This run uses the IHP SG13G2 PDK with a modified .lib file. The gates' delay, capacitance and power values were changed, so the results differ from those of the original IHP SG13G2. The other PDK files (.lef, .gds, wire RC) are unchanged.

<file path="src/rtl/cordic_rot_issuer.sv">
// cordic_rot_issuer: quadrant-folding front-end for the iterative CORDIC
// rotation core; one request in flight, result returned with its phase.
module cordic_rot_issuer #(
  parameter int          ANGLE_FRAC = 13,
  parameter logic [15:0] K_RAD      = 16'hC910,
  parameter int          TIMEOUT    = 32
) (
  input  logic        clk,
  input  logic        reset,
  input  logic        in_valid,
  output logic        in_ready,
  input  logic [15:0] in_phase,
  input  logic [15:0] in_x,
  input  logic [15:0] in_y,
  output logic        core_start,
  output logic [15:0] core_angle,
  output logic [15:0] core_v0,
  output logic [15:0] core_v1,
  input  logic        core_ready,
  input  logic [15:0] core_v0_res,
  input  logic [15:0] core_v1_res,
  output logic        out_valid,
  input  logic        out_ready,
  output logic [15:0] out_x,
  output logic [15:0] out_y,
  output logic [15:0] out_phase,
  output logic        err_timeout
);

  localparam int          CW     = $clog2(TIMEOUT) + 1;
  localparam logic [15:0] HALF_Q = 16'(1 << ANGLE_FRAC);

  typedef enum logic [1:0] {
    S_IDLE,
    S_ISSUE,
    S_WAIT,
    S_OUT
  } state_t;

  state_t         r_state;
  logic           r_in_ready;
  logic           r_out_valid;
  logic           r_err;
  logic           r_skip;
  logic [CW-1:0]  r_cnt;
  logic [15:0]    r_phase;
  logic [15:0]    r_angle;
  logic [15:0]    r_v0;
  logic [15:0]    r_v1;
  logic [15:0]    r_x;
  logic [15:0]    r_y;

  logic [15:0]        w_sum;
  logic [1:0]         w_q;
  logic signed [15:0] w_r;
  logic signed [31:0] w_prod;
  logic [15:0]        w_ang;
  logic [15:0]        w_nx;
  logic [15:0]        w_ny;
  logic [15:0]        w_v0;
  logic [15:0]        w_v1;

  function automatic logic [15:0] neg_sat(input logic [15:0] v);
    if (v == 16'h8000) return 16'h7FFF;
    return ~v + 16'd1;
  endfunction

  // Round the phase to the nearest quadrant; the remainder is the
  // residual the core still has to rotate through.
  assign w_sum  = in_phase + HALF_Q;
  assign w_q    = 2'(w_sum >> 14);
  assign w_r    = $signed(in_phase - {w_q, 14'd0});
  assign w_prod = $signed({{16{w_r[15]}}, w_r})
                * $signed({16'd0, K_RAD});
  assign w_ang  = 16'(w_prod >>> 16);

  assign w_nx = neg_sat(in_x);
  assign w_ny = neg_sat(in_y);

  always_comb begin
    w_v0 = in_x;
    w_v1 = in_y;
    unique case (w_q)
      2'd0: begin
        w_v0 = in_x;
        w_v1 = in_y;
      end
      2'd1: begin
        w_v0 = w_ny;
        w_v1 = in_x;
      end
      2'd2: begin
        w_v0 = w_nx;
        w_v1 = w_ny;
      end
      2'd3: begin
        w_v0 = in_y;
        w_v1 = w_nx;
      end
    endcase
  end

  always_ff @(posedge clk) begin
    if (reset) begin
      r_state     <= S_IDLE;
      r_in_ready  <= 1'b1;
      r_out_valid <= 1'b0;
      r_err       <= 1'b0;
      r_skip      <= 1'b0;
      r_cnt       <= '0;
      r_phase     <= '0;
      r_angle     <= '0;
      r_v0        <= '0;
      r_v1        <= '0;
      r_x         <= '0;
      r_y         <= '0;
    end else begin
      unique case (r_state)
        S_IDLE: begin
          if (in_valid) begin
            r_state    <= S_ISSUE;
            r_in_ready <= 1'b0;
            r_phase    <= in_phase;
            r_angle    <= w_ang;
            r_v0       <= w_v0;
            r_v1       <= w_v1;
          end
        end
        S_ISSUE: begin
          if (core_ready) begin
            r_state <= S_WAIT;
            r_cnt   <= '0;
            r_skip  <= 1'b1;
          end
        end
        S_WAIT: begin
          // Core ready is still stale on the edge right after start.
          r_skip <= 1'b0;
          if (!r_skip && core_ready) begin
            r_x         <= core_v0_res;
            r_y         <= core_v1_res;
            r_out_valid <= 1'b1;
            r_state     <= S_OUT;
          end else if (r_cnt == CW'(TIMEOUT - 1)) begin
            r_err      <= 1'b1;
            r_state    <= S_IDLE;
            r_in_ready <= 1'b1;
          end else begin
            r_cnt <= r_cnt + CW'(1);
          end
        end
        S_OUT: begin
          if (out_ready) begin
            r_out_valid <= 1'b0;
            r_state     <= S_IDLE;
            r_in_ready  <= 1'b1;
          end
        end
      endcase
    end
  end

  assign in_ready    = r_in_ready;
  assign core_start  = (r_state == S_ISSUE) && core_ready;
  assign core_angle  = r_angle;
  assign core_v0     = r_v0;
  assign core_v1     = r_v1;
  assign out_valid   = r_out_valid;
  assign out_x       = r_x;
  assign out_y       = r_y;
  assign out_phase   = r_phase;
  assign err_timeout = r_err;

endmodule

</file>
<file path="config.mk">
export PLATFORM = ihp-sg13g2
export DESIGN_NAME = cordic_rot_issuer
export DESIGN_NICKNAME = d
export VERILOG_FILES = /design/src/rtl/cordic_rot_issuer.sv
export SDC_FILE = /design/constraint.sdc
export NUM_CORES = 1
export LEC_CHECK = 0
export BUFFER_PORTS_ARGS = -buffer_cell sg13g2_buf_4
export CAP_MARGIN = 20
export CORE_ASPECT_RATIO = 0.6
export CORE_MARGIN = 30
export CORE_UTILIZATION = 40
export CTS_CLUSTER_DIAMETER = 120
export DETAILED_ROUTE_END_ITERATION = 7
export LIB_FILES = /design/modified/sg13g2_stdcell_typ_1p20V_25C.lib
export PLACE_DENSITY = 0.64
export RECOVER_POWER = 25
export SKIP_CTS_REPAIR_TIMING = 1
export SLEW_MARGIN = 25
export SYNTH_ARGS = -nofsm -noshare
export SYNTH_HDL_FRONTEND = slang
export SYNTH_SLANG_ARGS = --single-unit
</file>
<file path="constraint.sdc">
create_clock -name clk -period 5.5 [get_ports clk]
set_clock_uncertainty 0.15 [all_clocks]
set_input_delay 1.1 -clock clk [delete_from_list [all_inputs] [get_ports clk]]
set_output_delay 1.1 -clock clk [all_outputs]
set_load 0.1 [all_outputs]
</file>
<file path="ihp-sg13g2_excerpts/config.mk">
# Some lines of ihp-sg13g2/config.mk
# The design's config.mk overrides what is set with ?=.
export DONT_USE_CELLS += \
sg13g2_lgcp_1 \
sg13g2_sighold \
sg13g2_slgcp_1 \
sg13g2_dfrbp_2
export CORE_MARGIN ?= 17.5
export PLACE_DENSITY ?= 0.65
export MIN_ROUTING_LAYER    ?= Metal2
export MAX_ROUTING_LAYER    ?= Metal5
</file>
<file path="ihp-sg13g2_excerpts/tech.lef">
# Some lines of ihp-sg13g2/lef/sg13g2_tech.lef
LAYER Metal2
  TYPE ROUTING ;
  DIRECTION VERTICAL ;
  PITCH 0.48 ;
  WIDTH 0.20 ;
END Metal2
LAYER Metal3
  TYPE ROUTING ;
  DIRECTION HORIZONTAL ;
  PITCH 0.42 ;
  WIDTH 0.20 ;
END Metal3
LAYER Metal4
  TYPE ROUTING ;
  DIRECTION VERTICAL ;
  PITCH 0.48 ;
  WIDTH 0.20 ;
END Metal4
LAYER Metal5
  TYPE ROUTING ;
  DIRECTION HORIZONTAL ;
  PITCH 0.42 ;
  WIDTH 0.20 ;
END Metal5
# Some lines of ihp-sg13g2/lef/sg13g2_stdcell.lef
SITE CoreSite
  CLASS CORE ;
  SIZE 0.48 BY 3.78 ;
END CoreSite
</file>
<file path="ihp-sg13g2_excerpts/setRC.tcl">
# Some lines of ihp-sg13g2/setRC.tcl
# kohm/um and pF/um, for estimates until the routed wires are extracted.
set_layer_rc -layer Metal2 -resistance 2.53519E-03 -capacitance 1.69121E-04
set_layer_rc -layer Metal3 -resistance 1.54329E-03 -capacitance 1.82832E-04
set_layer_rc -layer Metal4 -resistance 6.31424E-04 -capacitance 1.66454E-04
set_layer_rc -layer Metal5 -resistance 6.84051E-04 -capacitance 8.57431E-05
set_wire_rc -signal -resistance 2.07259E-03 -capacitance 1.73072E-04
set_wire_rc -clock -resistance 2.48603E-03 -capacitance 1.44812E-04
</file>
<file path="ihp-sg13g2_excerpts/modified/cells.lib">
/* modified .lib: these are not the original PDK's values */
/* Excerpt of the modified library that the flow read. Cells: for some kinds of gate, the type with
   the most total area after synthesis (run 1). It also covers part of the worst setup path after
   layout (run 1). Delay tables are given for some arcs of that path, cut to the rows and columns
   near its slews and loads. Of an arc's conditions, only those that set its delay on the path are
   kept. Further tables are examples, with their first few index points only. Other cells,
   attributes and tables are omitted. */
/* /design/modified/sg13g2_stdcell_typ_1p20V_25C.lib (modified) */
library (sg13g2_stdcell_typ_1p20V_25C) {
  delay_model : table_lookup;
  capacitive_load_unit (1,pf);
  leakage_power_unit : "1pW";
  time_unit : "1ns";
  voltage_unit : "1V";
  nom_voltage : 1.2;
  power_lut_template (POWER_7x7ds1) {
    variable_1 : input_transition_time;
    variable_2 : total_output_net_capacitance;
  }
  lu_table_template (TIMING_DELAY_7x7ds1) {
    variable_1 : input_net_transition;
    variable_2 : total_output_net_capacitance;
  }
  power_lut_template (passive_POWER_7x1ds1) {
    variable_1 : input_transition_time;
  }
  cell (sg13g2_a21oi_1) {
    area : 9.072;
    cell_leakage_power : 141.951;
    pin (Y) {
      direction : "output";
      function : "!((A1*A2)+B1)";
      max_capacitance : 0.3;
    }
    pin (A1) {
      direction : "input";
      capacitance : 0.0039181;
    }
    pin (A2) {
      direction : "input";
      capacitance : 0.00396434;
    }
    pin (B1) {
      direction : "input";
      capacitance : 0.00374178;
    }
  }
  cell (sg13g2_a22oi_1) {
    area : 10.8486;
    pin (Y) {
      direction : "output";
      function : "!((A1*A2)+(B1*B2))";
      max_capacitance : 0.3;
      timing () {
        related_pin : "A2";
        timing_sense : negative_unate;
        timing_type : combinational;
        when : "(A1 * B1)";
        cell_fall (TIMING_DELAY_7x7ds1) {
          index_1 ("0.0186, 0.0966, 0.174, 0.3294");
          index_2 ("0.0234, 0.039");
          values ( \
            "0.160554, 0.232463", \
            "0.202366, 0.274725", \
            "0.238945, 0.313951", \
            "0.299436, 0.38301" \
          );
        }
      }
    }
    pin (A1) {
      direction : "input";
      capacitance : 0.00403469;
    }
    pin (A2) {
      direction : "input";
      capacitance : 0.0040244;
    }
    pin (B1) {
      direction : "input";
      capacitance : 0.00394923;
    }
    pin (B2) {
      direction : "input";
      capacitance : 0.00392001;
    }
  }
  cell (sg13g2_and2_1) {
    area : 9.072;
    cell_leakage_power : 125.225;
    pin (X) {
      direction : "output";
      function : "(A*B)";
      max_capacitance : 0.3;
    }
    pin (A) {
      direction : "input";
      capacitance : 0.00340703;
    }
    pin (B) {
      direction : "input";
      capacitance : 0.0033984;
    }
  }
  cell (sg13g2_and4_1) {
    area : 14.5152;
    pin (X) {
      direction : "output";
      function : "(A*B*C*D)";
      max_capacitance : 0.3;
      timing () {
        related_pin : "B";
        timing_sense : positive_unate;
        timing_type : combinational;
        cell_rise (TIMING_DELAY_7x7ds1) {
          index_1 ("0.0186, 0.0966");
          index_2 ("0.001, 0.0234, 0.039");
          values ( \
            "0.117376, 0.193933, 0.235302", \
            "0.144482, 0.221301, 0.263104" \
          );
        }
      }
    }
    pin (A) {
      direction : "input";
      capacitance : 0.00317549;
    }
    pin (B) {
      direction : "input";
      capacitance : 0.00334436;
    }
    pin (C) {
      direction : "input";
      capacitance : 0.00333819;
    }
    pin (D) {
      direction : "input";
      capacitance : 0.00334886;
    }
  }
  cell (sg13g2_buf_1) {
    area : 7.2576;
    cell_leakage_power : 92.6663;
    pin (X) {
      direction : "output";
      function : "A";
      max_capacitance : 0.3;
      timing () {
        related_pin : "A";
        timing_sense : positive_unate;
        timing_type : combinational;
        cell_rise (TIMING_DELAY_7x7ds1) {
          index_1 ("0.0186, 0.0966, 0.174, 0.3294");
          index_2 ("0.0234, 0.039, 0.0648, 0.108");
          values ( \
            "0.08418, 0.11599, 0.168498, 0.256207", \
            "0.108936, 0.140799, 0.193224, 0.281068", \
            "0.124669, 0.15647, 0.208984, 0.29671", \
            "0.147974, 0.179716, 0.231992, 0.319615" \
          );
        }
      }
    }
    pin (A) {
      direction : "input";
      capacitance : 0.00307821;
    }
  }
  cell (sg13g2_dfrbpq_1) {
    area : 48.9888;
    cell_leakage_power : 321.625;
    pin (Q) {
      direction : "output";
      function : "IQ";
      max_capacitance : 0.3;
      timing () {
        related_pin : "CLK";
        timing_sense : non_unate;
        timing_type : rising_edge;
        cell_rise (TIMING_DELAY_7x7ds1) {
          index_1 ("0.0186, 0.0966, 0.174");
          index_2 ("0.001, 0.0234");
          values ( \
            "0.167254, 0.237065", \
            "0.207455, 0.277881", \
            "0.234921, 0.305218" \
          );
        }
      }
    }
    pin (CLK) {
      direction : "input";
      capacitance : 0.00379446;
      internal_power () {
        rise_power (passive_POWER_7x1ds1) {
          index_1 ("0.0186, 0.0966, 0.174");
          values ( \
            "0.0123724, 0.0119398, 0.0119693" \
          );
        }
      }
    }
    pin (D) {
      direction : "input";
      capacitance : 0.00194488;
    }
    pin (RESET_B) {
      direction : "input";
      capacitance : 0.00696872;
    }
    ff (IQ,IQN) {
      clear : "RESET_B'";
      clocked_on : "CLK";
      next_state : "D";
    }
  }
  cell (sg13g2_inv_1) {
    area : 5.4432;
    cell_leakage_power : 46.6224;
    pin (Y) {
      direction : "output";
      function : "!(A)";
      max_capacitance : 0.3;
      timing () {
        related_pin : "A";
        timing_sense : negative_unate;
        timing_type : combinational;
        cell_rise (TIMING_DELAY_7x7ds1) {
          index_1 ("0.0186, 0.0966, 0.174");
          index_2 ("0.001, 0.0234, 0.039");
          values ( \
            "0.0119275, 0.0492402, 0.0743195", \
            "0.0231034, 0.0738798, 0.0999584", \
            "0.0286864, 0.0933974, 0.122517" \
          );
        }
      }
    }
    pin (A) {
      direction : "input";
      capacitance : 0.00318287;
    }
  }
  cell (sg13g2_mux2_1) {
    area : 18.144;
    cell_leakage_power : 261.119;
    pin (X) {
      direction : "output";
      function : "(!S*A0)+(S*A1)";
      max_capacitance : 0.3;
      timing () {
        related_pin : "A1";
        timing_sense : positive_unate;
        timing_type : combinational;
        cell_rise (TIMING_DELAY_7x7ds1) {
          index_1 ("0.0186, 0.0966, 0.174");
          index_2 ("0.001, 0.0234, 0.039");
          values ( \
            "0.0732374, 0.14571, 0.188913", \
            "0.105811, 0.179904, 0.223261", \
            "0.127652, 0.204245, 0.247738" \
          );
        }
      }
    }
    pin (A0) {
      direction : "input";
      capacitance : 0.00289177;
    }
    pin (A1) {
      direction : "input";
      capacitance : 0.00299999;
    }
    pin (S) {
      direction : "input";
      capacitance : 0.00525232;
    }
  }
  cell (sg13g2_nand2_1) {
    area : 7.2576;
    cell_leakage_power : 95.0574;
    pin (Y) {
      direction : "output";
      function : "!(A*B)";
      max_capacitance : 0.3;
      timing () {
        related_pin : "A";
        timing_sense : negative_unate;
        timing_type : combinational;
        cell_rise (TIMING_DELAY_7x7ds1) {
          index_1 ("0.0186, 0.0966, 0.174");
          index_2 ("0.001, 0.0234");
          values ( \
            "0.0134036, 0.0512476", \
            "0.0257863, 0.0764127", \
            "0.0319658, 0.0963517" \
          );
        }
      }
      internal_power () {
        related_pin : "B";
        rise_power (POWER_7x7ds1) {
          index_1 ("0.0186, 0.0966, 0.174");
          index_2 ("0.001, 0.0234, 0.039");
          values ( \
            "0.00289641, 0.00311548, 0.00307883", \
            "0.00266989, 0.00291335, 0.00292106", \
            "0.00284264, 0.00282178, 0.00287688" \
          );
        }
      }
    }
    pin (A) {
      direction : "input";
      capacitance : 0.00352083;
    }
    pin (B) {
      direction : "input";
      capacitance : 0.00363331;
    }
  }
  cell (sg13g2_nor2_1) {
    area : 7.2576;
    cell_leakage_power : 50.5833;
    pin (Y) {
      direction : "output";
      function : "!(A+B)";
      max_capacitance : 0.3;
    }
    pin (A) {
      direction : "input";
      capacitance : 0.00352719;
    }
    pin (B) {
      direction : "input";
      capacitance : 0.00338611;
    }
  }
  cell (sg13g2_nor2b_1) {
    area : 9.072;
    pin (Y) {
      direction : "output";
      function : "!(A+!B_N)";
      max_capacitance : 0.3;
      timing () {
        related_pin : "B_N";
        timing_sense : positive_unate;
        timing_type : combinational;
        cell_rise (TIMING_DELAY_7x7ds1) {
          index_1 ("0.0186, 0.0966, 0.174");
          index_2 ("0.001, 0.0234");
          values ( \
            "0.0424155, 0.119887", \
            "0.0622031, 0.139821", \
            "0.0749235, 0.152648" \
          );
        }
      }
    }
    pin (A) {
      direction : "input";
      capacitance : 0.00339124;
    }
    pin (B_N) {
      direction : "input";
      capacitance : 0.00262848;
    }
  }
  cell (sg13g2_o21ai_1) {
    area : 9.072;
    cell_leakage_power : 113.976;
    pin (Y) {
      direction : "output";
      function : "!((A1+A2)*B1)";
      max_capacitance : 0.3;
      timing () {
        related_pin : "A1";
        timing_sense : negative_unate;
        timing_type : combinational;
        cell_rise (TIMING_DELAY_7x7ds1) {
          index_1 ("0.0186, 0.0966, 0.174");
          index_2 ("0.001, 0.0234");
          values ( \
            "0.0668415, 0.223627", \
            "0.0953483, 0.256032", \
            "0.113884, 0.283765" \
          );
        }
      }
      internal_power () {
        related_pin : "B1";
        rise_power (POWER_7x7ds1) {
          index_1 ("0.0186, 0.0966");
          index_2 ("0.001, 0.0234");
          values ( \
            "0.00255469, 0.00332939", \
            "0.00232333, 0.00297335" \
          );
        }
      }
    }
    pin (A1) {
      direction : "input";
      capacitance : 0.00485503;
    }
    pin (A2) {
      direction : "input";
      capacitance : 0.00481046;
    }
    pin (B1) {
      direction : "input";
      capacitance : 0.00462187;
    }
  }
  cell (sg13g2_or2_1) {
    area : 9.072;
    cell_leakage_power : 124.087;
    pin (X) {
      direction : "output";
      function : "(A+B)";
      max_capacitance : 0.3;
    }
    pin (A) {
      direction : "input";
      capacitance : 0.00367844;
    }
    pin (B) {
      direction : "input";
      capacitance : 0.00342271;
    }
  }
  cell (sg13g2_or4_1) {
    area : 14.5152;
    pin (X) {
      direction : "output";
      function : "(A+B+C+D)";
      max_capacitance : 0.3;
      timing () {
        related_pin : "C";
        timing_sense : positive_unate;
        timing_type : combinational;
        cell_rise (TIMING_DELAY_7x7ds1) {
          index_1 ("0.0966, 0.174, 0.3294");
          index_2 ("0.001, 0.0234");
          values ( \
            "0.0709106, 0.117644", \
            "0.0889776, 0.136591", \
            "0.114985, 0.164605" \
          );
        }
      }
    }
    pin (A) {
      direction : "input";
      capacitance : 0.0038559;
    }
    pin (B) {
      direction : "input";
      capacitance : 0.00372075;
    }
    pin (C) {
      direction : "input";
      capacitance : 0.00367194;
    }
    pin (D) {
      direction : "input";
      capacitance : 0.00354961;
    }
  }
  cell (sg13g2_tiehi) {
    area : 7.2576;
    cell_leakage_power : 56.9048;
    pin (L_HI) {
      direction : "output";
      function : "1";
    }
  }
  cell (sg13g2_xnor2_1) {
    area : 14.5152;
    cell_leakage_power : 196.715;
    pin (Y) {
      direction : "output";
      function : "!(A^B)";
      max_capacitance : 0.3;
      timing () {
        related_pin : "B";
        timing_sense : non_unate;
        timing_type : combinational;
        cell_rise (TIMING_DELAY_7x7ds1) {
          index_1 ("0.0966, 0.174, 0.3294, 0.6408");
          index_2 ("0.001, 0.0234");
          values ( \
            "0.0701584, 0.201087", \
            "0.086664, 0.232962", \
            "0.109003, 0.288763", \
            "0.139345, 0.374294" \
          );
        }
      }
    }
    pin (A) {
      direction : "input";
      capacitance : 0.00775807;
    }
    pin (B) {
      direction : "input";
      capacitance : 0.00702187;
    }
  }
}
</file>
The following results are with the modified .lib, not the original.
# ---- Use of the excerpt's cells after synthesis (run 1)
# cell count total_area_um2
set synth_cells_by_type {}
lappend synth_cells_by_type {dfrbpq_1 105 5143.8}
lappend synth_cells_by_type {o21ai_1 133 1206.6}
lappend synth_cells_by_type {nand2_1 157 1139.4}
lappend synth_cells_by_type {a21oi_1 125 1134.0}
lappend synth_cells_by_type {nor2_1 141 1023.3}
lappend synth_cells_by_type {xnor2_1 69 1001.5}
lappend synth_cells_by_type {buf_1 90 653.2}
lappend synth_cells_by_type {nor2b_1 27 244.9}
lappend synth_cells_by_type {a22oi_1 18 195.3}
lappend synth_cells_by_type {and2_1 21 190.5}
lappend synth_cells_by_type {inv_1 35 190.5}
lappend synth_cells_by_type {mux2_1 10 181.4}
lappend synth_cells_by_type {or2_1 13 117.9}
lappend synth_cells_by_type {or4_1 6 87.1}
lappend synth_cells_by_type {and4_1 2 29.0}
lappend synth_cells_by_type {tiehi 1 7.3}
lappend synth_cells_by_type {{other types (19)} 188 2228.1}
lappend synth_cells_by_type {{all cells} 1141 14774.0}

# ---- Worst setup path after layout (run 1), arc by arc
# With extracted wires. A load is pins plus wire; the timer also models wire resistance, so a delay can differ from the table's value at that load.
dict set report layout_launch {
  path_kind {input port to flip-flop}
  input_arrival_ns 1.1000
}
# cell pins edges wire_delay_in_ns input_slew_ns output_load_pF arc_delay_ns
set layout_arcs {}
lappend layout_arcs {buf_4 A->X rise->rise 0.0001 0.0002 0.0276 0.0601}
lappend layout_arcs {buf_1 A->X rise->rise 0.0005 0.0308 0.0501 0.1418}
lappend layout_arcs {buf_1 A->X rise->rise 0.0009 0.1522 0.0457 0.1654}
lappend layout_arcs {nor2b_1 B_N->Y rise->rise 0.0004 0.1396 0.0043 0.0806}
lappend layout_arcs {mux2_1 A1->X rise->rise 0.0000 0.0419 0.0101 0.1127}
lappend layout_arcs {xnor2_1 A->Y rise->rise 0.0001 0.0564 0.0212 0.1752}
lappend layout_arcs {xnor2_1 B->Y rise->rise 0.0003 0.1924 0.0089 0.1424}
lappend layout_arcs {xnor2_1 B->Y rise->rise 0.0001 0.1148 0.0180 0.1762}
lappend layout_arcs {xnor2_1 A->Y rise->fall 0.0001 0.1672 0.0132 0.1460}
lappend layout_arcs {a221oi_1 C1->Y fall->rise 0.0000 0.0983 0.0064 0.1469}
lappend layout_arcs {a22oi_1 A2->Y rise->fall 0.0000 0.1708 0.0274 0.2564}
lappend layout_arcs {or4_2 A->X fall->fall 0.0003 0.2068 0.0273 0.2374}
lappend layout_arcs {a221oi_1 A1->Y fall->rise 0.0007 0.0643 0.0139 0.2684}
lappend layout_arcs {a21oi_2 A2->Y rise->fall 0.0002 0.2608 0.0152 0.1601}
lappend layout_arcs {nor4_2 B->Y fall->rise 0.0002 0.0984 0.0226 0.1546}
lappend layout_arcs {or4_1 C->X rise->rise 0.0003 0.1455 0.0040 0.0887}
lappend layout_arcs {and4_1 B->X rise->rise 0.0000 0.0224 0.0027 0.1245}
dict set report layout_capture {
  arrival_ns 3.7417
  required_time_ns 5.4645
  path_slack_ns 1.7228
}

The following results are with the modified .lib, not the original.
==> results of run 1 <==
[per-stage QoR]
| stage | cell area (um2) | cells | setup slack [ns] | util [%] | hold slack (ns) |
|---|---|---|---|---|---|
| after CTS | 18930 | 1449 | 1.763 | 51.84 | 0.1302 |
| after global placement | 18120 | 1425 | 1.541 | 49.62 | 0.1220 |
| final | 18760 | 1449 | 1.723 | 51.37 | 0.1278 |
| after detailed placement | 18120 | 1425 | 1.505 | 49.62 | 0.1217 |
| after floorplan | 15530 | 1245 | 1.928 | - | 0.1033 |
| after global routing | 18760 | 1449 | 1.436 | 51.37 | 0.1405 |
[cells in the final DEF (no fill, tap or decap), types with 26 or more instances in the layout]
cell	netlist	final
inv_1	35	35
o21ai_1	133	133
nor3_1	30	30
nor2_1	141	141
buf_4	1	159
xnor2_1	69	69
a221oi_1	41	41
a21oi_1	125	125
tiehi	1	105
nor2b_1	27	27
nand2b_1	26	26
buf_1	90	117
dfrbpq_1	105	105
nand2_1	157	157
[worst reg2reg max path, stage by stage, from the launching register on]
cell      delay, ns
dfrbpq_1       0.29
nor2_1         0.09
nand2_1        0.08
buf_1          0.15
buf_1          0.17
buf_1          0.16
buf_1          0.15
nand2_1        0.05
a21oi_1        0.11
[cells by family (layout without fill, tap and decap cells)]
logic type / after synthesis / count (layout) / share of synthesized area, %
compound gates: 336 / 336 / 22.85
xor+xnor: 89 / 89 / 8.744
buf+inv: 132 / 336 / 6.423
flops: 105 / 105 / 34.82
mux: 10 / 10 / 1.228
other cells: 1 / 105 / 0.04912
simple gates: 468 / 468 / 25.89
[registers in the layout, summed over array words and instances, names as in the netlist]
register,count
out_x,16
out_valid,1
r_cnt,6
core_v1,16
core_v0,16
out_y,16
out_phase,15
core_angle,14
err_timeout,1
in_ready,1
r_state,2
r_skip,1
[power groups by stage]
stage	clock network, W	logic, W	registers, W
after floorplan	0	0.000822	0.00189
after global placement	0	0.00172	0.00147
after detailed placement	0	0.00173	0.00147
after CTS	0.00100	0.00174	0.00146
after global routing	0.00103	0.00180	0.00147
final	0.000985	0.00170	0.00146
[worst max-delay path by stage]
stage                           to  slack (ns)
finish              core_angle[11]        1.72
global route        core_angle[12]        1.44
detailed placement  core_angle[11]        1.50
floorplan           core_angle[10]        1.93
global placement    core_angle[11]        1.54
CTS                 core_angle[11]        1.76
[per-layer routing]
layer / track usage [%] / vias up
Metal2: 18.40 / 3997
Metal1: - / 4480
Metal5: 0 / -
Metal4: 0.05881 / 0
Metal3: 14.09 / 161
[final cells by class]
| class | instances | area (um2) |
|---|---|---|
| clock buffer | 24 | 812.9 |
| fill | 2195 | 17760 |
| inverter | 35 | 190.5 |
| multi-input combinational | 903 | 8675 |
| sequential | 105 | 5144 |
| tie | 105 | 762.0 |
| timing repair buffer | 277 | 3172 |
==> results.md, run 1 <==
Timing:
- The number of max-slew violations in the final report is 0.
- The maximum clock frequency is ~260 MHz.
- Setup violations remaining at the end of the flow were counted as 0.
- Setup total negative slack on the finished layout was measured at 0 ns.
- The share of the cycle needed by the critical path after routing is 68.68%.
- Setup repair after global routing left no endpoint under its margin.
- The number of endpoints with negative hold slack in the final report came to 0.
- The worst slew margin relative to its limit is 81.16%.
- The transition time of the tightest slew-check pin is 0.4723 ns.
- The number of max-fanout violations in the final report is 1.
- The worst path in the final design needs a cycle of between 3 and 4 ns, including I/O delays and setup.

Power:
- The power consumption is 0.004139 W.
- Per report_power, the clock group accounts for between 20% and 30% of the total.
- Sequential cells account for 35.2% of the total power.
- The combinational fraction of design power is about two fifths.
- The leakage power of the design is ~1200 nW.
- The proportion of total power due to net switching is roughly 35%.
- The areal power density over the cells is ~220 mW/mm2.
- For this design the total switching power over the nets is ~0.0014 W.
- Cell internal power was estimated by the tool at approximately 0.0027 W.
- The worst vdd rail ir drop is around 4.5 mV.

Route:
- The detail-routed via count per cell is ~6.
- The routed design has ~40000 um of wire.
- The sum of routed wire segments on Metal2 is 20330 um.
- After the first detailed-routing iteration, the DRC count stood at 497.
- Across all layers, the routed design uses roughly 8600 vias.
- The post-detailed-route wirelength per cell is 27.62 um.
- The remaining number of nets flagged by the antenna check after routing is 0.
- The highest metal layer carrying signal wires in the routed design is Metal4.
- The routed design uses a little over 700 um of Metal4 wire.
- The final routed DRC violation total is 0.
- The number of optimization iterations in the first detailed-route pass is 5.
- The amount of wire on Metal3 after detailed routing is roughly 19000 um.

Yosys:
- The commonest cells after synthesis are nand2_1, nor2_1, o21ai_1.
- In this run the biggest area consumer among cell types represents roughly a third of the synthesized area.
- The most instantiated flip-flop cell in the synthesis netlist is dfrbpq_1.
- After technology mapping, the gate count stands at between 1000 and 1500.
- The share of the yosys chip area belonging to registers is about a third.
- The biggest area consumer among synthesized cells is dfrbpq_1.
- For this run, the number of Yosys warnings is 1.
- The average instance area after synthesis is about 13 um2.
- Counting flops and latches in the post-synthesis netlist gives 105.
- Among all cell types in the netlist, the one instantiated most often is nand2_1.
- The synthesized netlist contains 35 unique library cells.
- Yosys attributes the largest share of cell area to dfrbpq_1, o21ai_1, nand2_1.
- After synthesis the cells add up to about 0.015 mm2.

Die:
- The die covers 0.06436 mm2.
- The floorplan step set the die height to between 200 and 250 um.
- The total number of placement rows is 39.
- The initial utilization of the core area, before any placement, comes to between 40% and 50%.
- The horizontal extent of the die is a little over 300 um.
- The floorplan step defined a core boundary enclosing about 0.037 mm2.
- The top-level port count is approximately 190.
- The well-tap cell count is 0.

CTS:
- For this design, the sink count on the clock tree is 105.
- CTS placed an instance of buf_8 at the clock tree root.
- The clock buffer count from CTS is 17.
- Counting along the longest clock path gives a buffer depth of 2.
- The clock transition at the register clock pins on the worst setup and hold paths after CTS is about 0.020 ns.
- TritonCTS built the clock tree.
- The maximum level of the CTS H-tree is 4.
- The later pin in the worst-skew pair is clocked with a latency of approximately 0.26 ns.

Run status:
- The final reports fail on fanout limit.
- The run finished, with violations left.

Global route:
- The total overflow reported by the global router is 0.
- Entering global routing, the biggest net connects 17 pins.
- In the global route stage, overall resource usage came out at approximately 8.0%.
- The number of global-route vias before repair is between 8000 and 9000.
- The first-pass GRT wire length is 60480 um.
- The initial antenna violation count was 0.

Critical path:
- The startpoint type of the worst setup path is an input pin.
- STA classifies the critical path endpoint as a flip-flop.
- In this run the number of cells on the critical path is 17.
- The launching instance or port of the critical path is in_phase[1].
- For this run, the slowest stage of the critical path takes between 0.2 and 0.3 ns.
- The total buffers and inverters traversed by the critical path is 3.
- The critical path class is input pin to flip-flop.
- The library cell appearing most often on the critical path is xnor2_1.
- For the worst flop-to-flop path, the logic depth is 8.
- Of all nets on the critical path, the largest fanout is 8.
- The terminus of the critical flop-to-flop path is out_phase[5].
- The critical path goes through buf_4 > buf_1 > buf_1 > nor2b_1 > mux2_1 > xnor2_1 > xnor2_1 > xnor2_1 > xnor2_1 > a221oi_1 > a22oi_1 > or4_2 > a221oi_1 > a21oi_2 > nor4_2 > or4_1 > and4_1.
- The cell with the largest stage delay on the worst path is a221oi_1.
- At the worst endpoint, the arrival time is ~3.7 ns.
- Broken down by cell family, the worst path's largest delay share belongs to compound AO/OA/AOI/OAI gates.
- The worst flop-to-flop path startpoint is r_state[0].
- The register-to-register path setup slack is just under 4 ns.
- STA puts the critical path data required time at ~5.5 ns.

Worst hold path:
- The startpoint identified for the worst hold timing path is r_cnt[5].
- The classification of the worst-slack hold path is flip-flop to flip-flop.
- For hold timing, the worst endpoint is r_cnt[5].
- The worst hold path passes through 2 cells.

Final layout:
- The number of nets at the end of the flow is approximately 1500.
- The count of inserted antenna diode cells is 0.
- The area growth from synthesis to layout is 26.94%.
- The share of final-layout standard cells stronger than drive strength 1 is about 13%.

Flow run:
- The number of maximum-capacitance violations is 0.

Placed design:
- The routability congestion estimate is 0.5509.
- The half-perimeter wire length after detailed placement is ~33000 um.
- The count of buffers added on input and output ports is around 180.
Power figures use the tool's default switching activity.
==> inputs of run 2 (changes only) <==
PLACE_DENSITY = 0.66   (was 0.64)
clock period = 3.2 ns   (was 5.5 ns; I/O delays follow)
The following results are with the modified .lib, not the original.
==> run 2 against run 1 <==
Net effect:
- largest cell class unchanged
- critical endpoint unchanged
- combinational power grew 74%
- highest routed layer is now Metal5
- the flow still finishes with violations (fanout limit)
- register-to-register slack lost 2.4 ns
- global-route usage is essentially flat
- largest power group unchanged
- utilization grew 0.40 points
==> results.md, run 2 (same netlist as run 1, synthesis figures left out) <==
CTS:
- The clock buffer count from CTS is 17 (unchanged).
- The root buffer cell is buf_8 (unchanged).
- The maximum number of buffers from clock root to sink came to 2 (unchanged).
- The clock tree from TritonCTS is done (unchanged).
- The sink count of the clock tree is 105 (unchanged).
- The maximum level of the CTS H-tree came to 4 (unchanged).
- The clock insertion delay at the later pin of the skew report is 0.25 ns (was 0.26 ns).
- The clock transition at the register clock pins on the worst setup and hold paths after CTS is 0.02 ns (about the same).

Timing:
- The worst slew margin relative to its limit is 82.89% (was 81.16%).
- The total of endpoints with negative setup slack in the final report is 0 (unchanged).
- The number of endpoints with negative hold slack in the final report was 0 (unchanged).
- Unrepaired setup endpoints after global routing: no (unchanged).
- The setup TNS is 0 ns (unchanged).
- The post-route minimum period is about 3.0 ns.
- The final critical path takes up between 90% and 100% of the cycle.
- The transition time of the tightest slew-check pin came to 0.4290 ns (was 0.4723 ns).
- For this run, the top clock speed supported by timing is 338.7 MHz.
- The number of max-fanout violations in the final report is 1 (unchanged).
- The number of max-slew violations in the final report is 0 (unchanged).

Critical path:
- The worst stage delay on the critical path is 0.24 ns (was 0.27 ns).
- Cells along the critical path: buf_4 > xor2_1 > xnor2_1 > a21oi_1 > a22oi_1 > a221oi_1 > a221oi_1 > a22oi_1 > or4_2 > a221oi_1 > buf_2 > a21oi_2 > nor4_2 > or4_1 > and4_1 (was buf_4 > buf_1 > buf_1 > nor2b_1 > mux2_1 > xnor2_1 > xnor2_1 > xnor2_1 > xnor2_1 > a221oi_1 > a22oi_1 > or4_2 > a221oi_1 > a21oi_2 > nor4_2 > or4_1 > and4_1).
- The cell with the largest stage delay on the worst path is xnor2_1 (was a221oi_1).
- The register-to-register path setup slack was 1.52 ns (was 3.92 ns).
- The critical path class is input pin to flip-flop (unchanged).
- The library cell appearing most often on the critical path is a221oi_1 (was xnor2_1).
- The launching instance or port of the critical path is in_phase[2] (was in_phase[1]).
- The required arrival time at the worst endpoint was 3.17 ns (was 5.46 ns).
- The data arrival time of the worst path is 2.92 ns (was 3.74 ns).
- The logic depth of the worst register-to-register path is 7 (was 8).
- The startpoint type of the worst setup path is an input pin (unchanged).
- The worst flop-to-flop path startpoint is r_state[0] (unchanged).
- The maximum net fanout on the critical path is 7 (was 8).
- The critical path endpoint category is a flip-flop (unchanged).
- The end point of the critical path is core_angle[11] (unchanged).
- The terminus of the critical flop-to-flop path is core_v1[0] (was out_phase[5]).

Final layout:
- The share of final-layout standard cells stronger than drive strength 1 is 12.99% (was 12.97%).
- The post-route core utilization is 51.76% (was 51.37%).
- The number of nets at the end of the flow came to 1550 (was 1529).
- The fill cell total of the finished layout came to 2179 (was 2195).
- The signed area change from the synthesized netlist to the final layout is 27.93% (was 26.94%).
- The count of inserted antenna diode cells is 0 (unchanged).
- Top library cells by usage in the layout, fill and taps aside: buf_4, nand2_1, nor2_1, buf_1, o21ai_1 (was buf_4, nand2_1, nor2_1, o21ai_1, a21oi_1).
- The most common cell after layout, fill and taps aside was buf_4 (unchanged).

Route:
- The final routed DRC violation total is 0 (unchanged).
- The detail-routed via count per cell is 5.918 (was 5.961).
- The overall via count from detail_route is 8700 (was 8638).
- The number of optimization iterations in the first detailed-route pass is 4 (was 5).
- The total detailed-routing wirelength is 40290 um (was 40020 um).
- The first-iteration detailed-routing DRC count is 392 (was 497).
- The post-detailed-route wirelength per cell was 27.41 um (was 27.62 um).
- The remaining number of nets flagged by the antenna check after routing is 0 (unchanged).

Placed design:
- The count of input and output buffers is 184 (unchanged).
- The half-perimeter wire length after detailed placement is 33640 um (was 33420 um).
- The routability congestion estimate is 0.5453 (was 0.5509).

Die:
- The well-tap cell count is 0 (unchanged).
- The vertical extent of the die came to 208.9 um (unchanged).
- The total number of placement rows is 39 (unchanged).
- The initial cell density of the core was 40.46% (unchanged).
- The top-level port count came to 185 (unchanged).
- The area of the die is 0.06436 mm2 (unchanged).
- The standard cell core area is 0.03651 mm2 (unchanged).
- The horizontal extent of the die is 308.1 um (unchanged).

Global route:
- The global routing usage summed across all routing layers was 8.054% (was 8.045%).
- The pin count of the biggest net entering global routing came to 17 (unchanged).
- The number of global-route vias before repair was 8842 (was 8795).
- The initial antenna violation count is 0 (unchanged).
- The total overflow reported by the global router is 0 (unchanged).
- The first-pass GRT wire length is 60730 um (was 60480 um).

Worst hold path:
- The classification of the worst-slack hold path is flip-flop to flip-flop (unchanged).
- The source of the worst hold timing path is r_cnt[5] (unchanged).

Run status:
- Outcome: complete, but fails checks (unchanged).
- Failing checks: fanout limit (unchanged).

Power:
- The leakage power of the design is 1149 nW (was 1152 nW).
- The areal power density over the cells is 378.6 mW/mm2 (was 220.7 mW/mm2).
- The worst vdd rail ir drop is 28.40 mV (was 4.514 mV).

Flow run:
- The number of maximum-capacitance violations is 0 (unchanged).
## run 2: cell count changes in the layout (fill, tap and decap cells not counted), sizes merged
cell / previous run / this run
dlygate4sd2: 1 / 0
buf: 300 / 322
## run 2: area by class of cell
class | instances | area (um2) | area share, %
multi-input cells | 903 | 8675 | 45.90
flip-flops and latches | 105 | 5144 | 27.22
repair buffers | 298 | 3317 | 17.55
clock buffers | 24 | 812.9 | 4.301
tie cells | 105 | 762.0 | 4.032
inverters | 35 | 190.5 | 1.008
## run 2: where the power goes
part           switching [W]  internal, W
Clock               0.000507      0.00119
Sequential          0.000125      0.00238
Combinational        0.00184      0.00110
## run 2: metrics by stage
step                      power [W]  instances  area [um2]  setup WS [ns]  hold slack [ns]
after floorplan            0.004665       1245       15530        0.08835           0.1033
after global placement     0.005504       1444       18260       -0.04440           0.1210
after detailed placement   0.005529       1444       18260       -0.09929           0.1181
after CTS                  0.007254       1468       19070         0.1508           0.1262
after global routing       0.007425       1470       18900         0.1045           0.1385
final                      0.007156       1470       18900         0.2472           0.1238
## run 2: worst min path at each step
stage / to / slack, ns / cells past startpoint
floorplan: r_cnt[5] / 0.10 / 2
global placement: r_cnt[5] / 0.12 / 2
detailed placement: r_cnt[5] / 0.12 / 2
CTS: r_cnt[5] / 0.13 / 2
global route: r_cnt[5] / 0.14 / 2
finish: r_cnt[5] / 0.12 / 2
## run 2: per-layer routing
layer	up-vias	wire (um)	track usage, %
Metal5	-	21	0
Metal3	146	19760	14.47
Metal1	4517	-	-
Metal2	4033	19910	18.02
Metal4	4	603	0
## run 2: critical path, delay by kind of cell
family,cells,cell delay (ns)
compound gates,7,1.06
simple gates,4,0.59
xor+xnor,2,0.45
buf+inv,2,0.17
==> inputs of run 3 (changes only) <==
==> constraint.sdc (replaced) <==
create_clock -name clk -period 3.2 [get_ports clk]
set_clock_uncertainty 0.15 [all_clocks]
set_input_delay 0.32 -clock clk [delete_from_list [all_inputs] [get_ports clk]]
set_output_delay 0.32 -clock clk [all_outputs]
set_load 0.1 [all_outputs]
The following results are with the modified .lib, not the original.
==> run 3 against run 2 <==
Net effect:
- the flow still finishes with violations (fanout limit)
- critical path depth unchanged
- final area fell by 1.4%
- worst hold slack worse by 0.065 ns
- critical path type unchanged
- critical endpoint unchanged
- highest routed layer unchanged
==> results.md, run 3 (same netlist as run 1, synthesis figures left out) <==
CTS:
- The maximum level of the CTS H-tree is 4 (unchanged).
- The clock transition at the register clock pins on the worst setup and hold paths after CTS is 0.02 ns (about the same).
- The sink count of the clock tree is 105 (unchanged).
- The clock tree from TritonCTS was done (unchanged).
- The root buffer cell was buf_8 (unchanged).
- The clock insertion delay at the later pin of the skew report is 0.25 ns (about the same).
- The clock buffer count from CTS is 17 (unchanged).
- The maximum number of buffers from clock root to sink is 2 (unchanged).

Worst hold path:
- The classification of the worst-slack hold path is input pin to flip-flop (was flip-flop to flip-flop).

Power:
- The combinational fraction of design power is 40.6% (was 41.2%).
- The leakage power of the design was 1162 nW (was 1149 nW).
- The cell-internal power was 0.004616 W (was 0.004678 W).
- The fraction of power consumed by the clock network came to 24.1% (was 23.8%).
- The proportion of total power due to net switching is 34.82% (was 34.61%).
- The power dissipated by switching net loads came to 0.002467 W (was 0.002477 W).
- The areal power density over the cells is 380.1 mW/mm2 (was 378.6 mW/mm2).
- The fraction of power consumed by sequential logic is 35.3% (was 35.0%).
- The worst vdd rail ir drop was 9.889 mV (was 28.40 mV).

Critical path:
- The critical path class was input pin to flip-flop (unchanged).
- The startpoint type of the worst setup path is an input pin (unchanged).
- The maximum net fanout on the critical path is 7 (unchanged).
- The critical path endpoint category is a flip-flop (unchanged).
- The required arrival time at the worst endpoint is 3.17 ns (about the same).
- The data arrival time of the worst path is 2.92 ns (about the same).

Global route:
- The total overflow reported by the global router is 0 (unchanged).
- The pin count of the biggest net entering global routing is 17 (unchanged).
- The number of global-route vias before repair was 8879 (was 8842).
- The first-pass GRT wire length was 61260 um (was 60730 um).
- The global routing usage summed across all routing layers is 8.111% (was 8.054%).
- The initial antenna violation count is 0 (unchanged).

Timing:
- The post-route minimum period is 2.952 ns (was 2.953 ns).
- The number of max-fanout violations in the final report came to 1 (unchanged).
- The total of endpoints with negative setup slack in the final report is 0 (unchanged).
- The transition time of the tightest slew-check pin was 0.4825 ns (was 0.4290 ns).
- The number of max-slew violations in the final report was 0 (unchanged).
- The worst slew margin relative to its limit came to 80.76% (was 82.89%).
- The setup TNS is 0 ns (unchanged).
- The share of the cycle needed by the critical path after routing is 92.26% (was 92.27%).
- The post-route worst setup slack is 0.2475 ns (was 0.2472 ns).
- The maximum clock frequency is 338.7 MHz (about the same).
- Unrepaired setup endpoints after global routing: no (unchanged).
- The number of endpoints with negative hold slack in the final report came to 0 (unchanged).

Placed design:
- The count of input and output buffers is 184 (unchanged).
- The routability congestion estimate is 0.5469 (was 0.5453).
- The half-perimeter wire length after detailed placement is 33640 um (about the same).
- The pre-CTS setup slack is 0.02333 ns (was -0.09929 ns).

Route:
- The post-detailed-route wirelength per cell was 27.53 um (was 27.41 um).
- The number of optimization iterations in the first detailed-route pass is 4 (unchanged).
- The remaining number of nets flagged by the antenna check after routing is 0 (unchanged).
- The overall via count from detail_route is 8413 (was 8700).
- The detail-routed via count per cell was 5.786 (was 5.918).
- The first-iteration detailed-routing DRC count is 421 (was 392).
- The total detailed-routing wirelength was 40030 um (was 40290 um).
- The final routed DRC violation total is 0 (unchanged).

Final layout:
- The count of inserted antenna diode cells is 0 (unchanged).
- The number of nets at the end of the flow came to 1534 (was 1550).
- The fill cell total of the finished layout is 2207 (was 2179).
- Top library cells by usage in the layout, fill and taps aside: nand2_1, buf_1, nor2_1, buf_4, o21ai_1 (was buf_4, nand2_1, nor2_1, buf_1, o21ai_1).
- The signed area change from the synthesized netlist to the final layout is 26.17% (was 27.93%).
- The total area of multi-input combinational cells is 0.008675 mm2 (unchanged).
- The share of final-layout standard cells stronger than drive strength 1 is 11.62% (was 12.99%).
- The most common cell after layout, fill and taps aside is nand2_1 (was buf_4).
- The footprint of the flip-flops and latches is 0.005144 mm2 (unchanged).

Flow run:
- The number of maximum-capacitance violations came to 0 (unchanged).

Die:
- The standard cell core area is 0.03651 mm2 (unchanged).
- The vertical extent of the die came to 208.9 um (unchanged).
- The well-tap cell count is 0 (unchanged).
- The top-level port count is 185 (unchanged).
- The area of the die came to 0.06436 mm2 (unchanged).
- The initial cell density of the core is 40.46% (unchanged).
- The total number of placement rows is 39 (unchanged).
- The horizontal extent of the die was 308.1 um (unchanged).

Run status:
- Failing checks: fanout limit (unchanged).
- Outcome: complete, but fails checks (unchanged).
==> run 3: cell types whose count changed in the layout (fill, tap and decap cells not counted), sizes merged <==
cell  before  now
buf      322  306
==> run 3: worst paths after layout <==
kind	cells after the start	slack, ns	end	startpoint
setup / recovery	15	0.25	core_angle[11]	in_phase[5]
hold / removal	2	0.06	out_y[0]	reset
setup reg to reg	8	1.58	core_angle[11]	r_state[0]
hold reg to reg	2	0.13	r_cnt[5]	r_cnt[5]
==> run 3: critical path, cell delays in order <==
cell	delay (ns)
buf_4	0.07
xor2_1	0.27
xnor2_1	0.31
a21oi_1	0.15
a22oi_1	0.13
a221oi_1	0.18
a221oi_1	0.23
a22oi_1	0.12
buf_1	0.10
or4_2	0.22
a221oi_1	0.27
a21oi_2	0.17
nor4_2	0.16
or4_1	0.09
and4_1	0.13
==> run 3: metrics by stage <==
| step | hold slack [ns] | instance area, um2 | std cells | power, W | util [%] |
|---|---|---|---|---|---|
| final | 0.05881 | 18640 | 1454 | 0.007085 | 51.05 |
| after global routing | 0.03568 | 18640 | 1454 | 0.007364 | 51.05 |
| after CTS | 0.02497 | 18970 | 1454 | 0.007234 | 51.95 |
| after detailed placement | 0.1276 | 18150 | 1430 | 0.005508 | 49.72 |
| after global placement | 0.1221 | 18150 | 1430 | 0.005485 | 49.72 |
| after floorplan | 0.1033 | 15530 | 1245 | 0.004665 | - |
==> run 3: routing by layer <==
metal   vias up  wire (um)  track usage [%]
Metal5        -          4                0
Metal4        2        765          0.01307
Metal3      141      19650            14.61
Metal2     3785      19610            18.09
Metal1     4485          -                -
==> run 3: area by class of cell <==
class,instances,area share (%)
Inverter,35,1.022
Sequential cell,105,27.59
Clock buffer,24,4.361
Multi-Input combinational cell,903,46.54
Timing Repair Buffer,282,16.40
Tie cell,105,4.088
==> run 3: power by group through the flow <==
stage	combinational [W]	sequential [W]	clock (W)
2_1_floorplan	0.00141	0.00325	0
3_3_place_gp	0.00297	0.00252	0
3_5_place_dp	0.00298	0.00252	0
4_1_cts	0.00299	0.00251	0.00173
5_1_grt	0.00306	0.00252	0.00178
6_report	0.00288	0.00250	0.00171
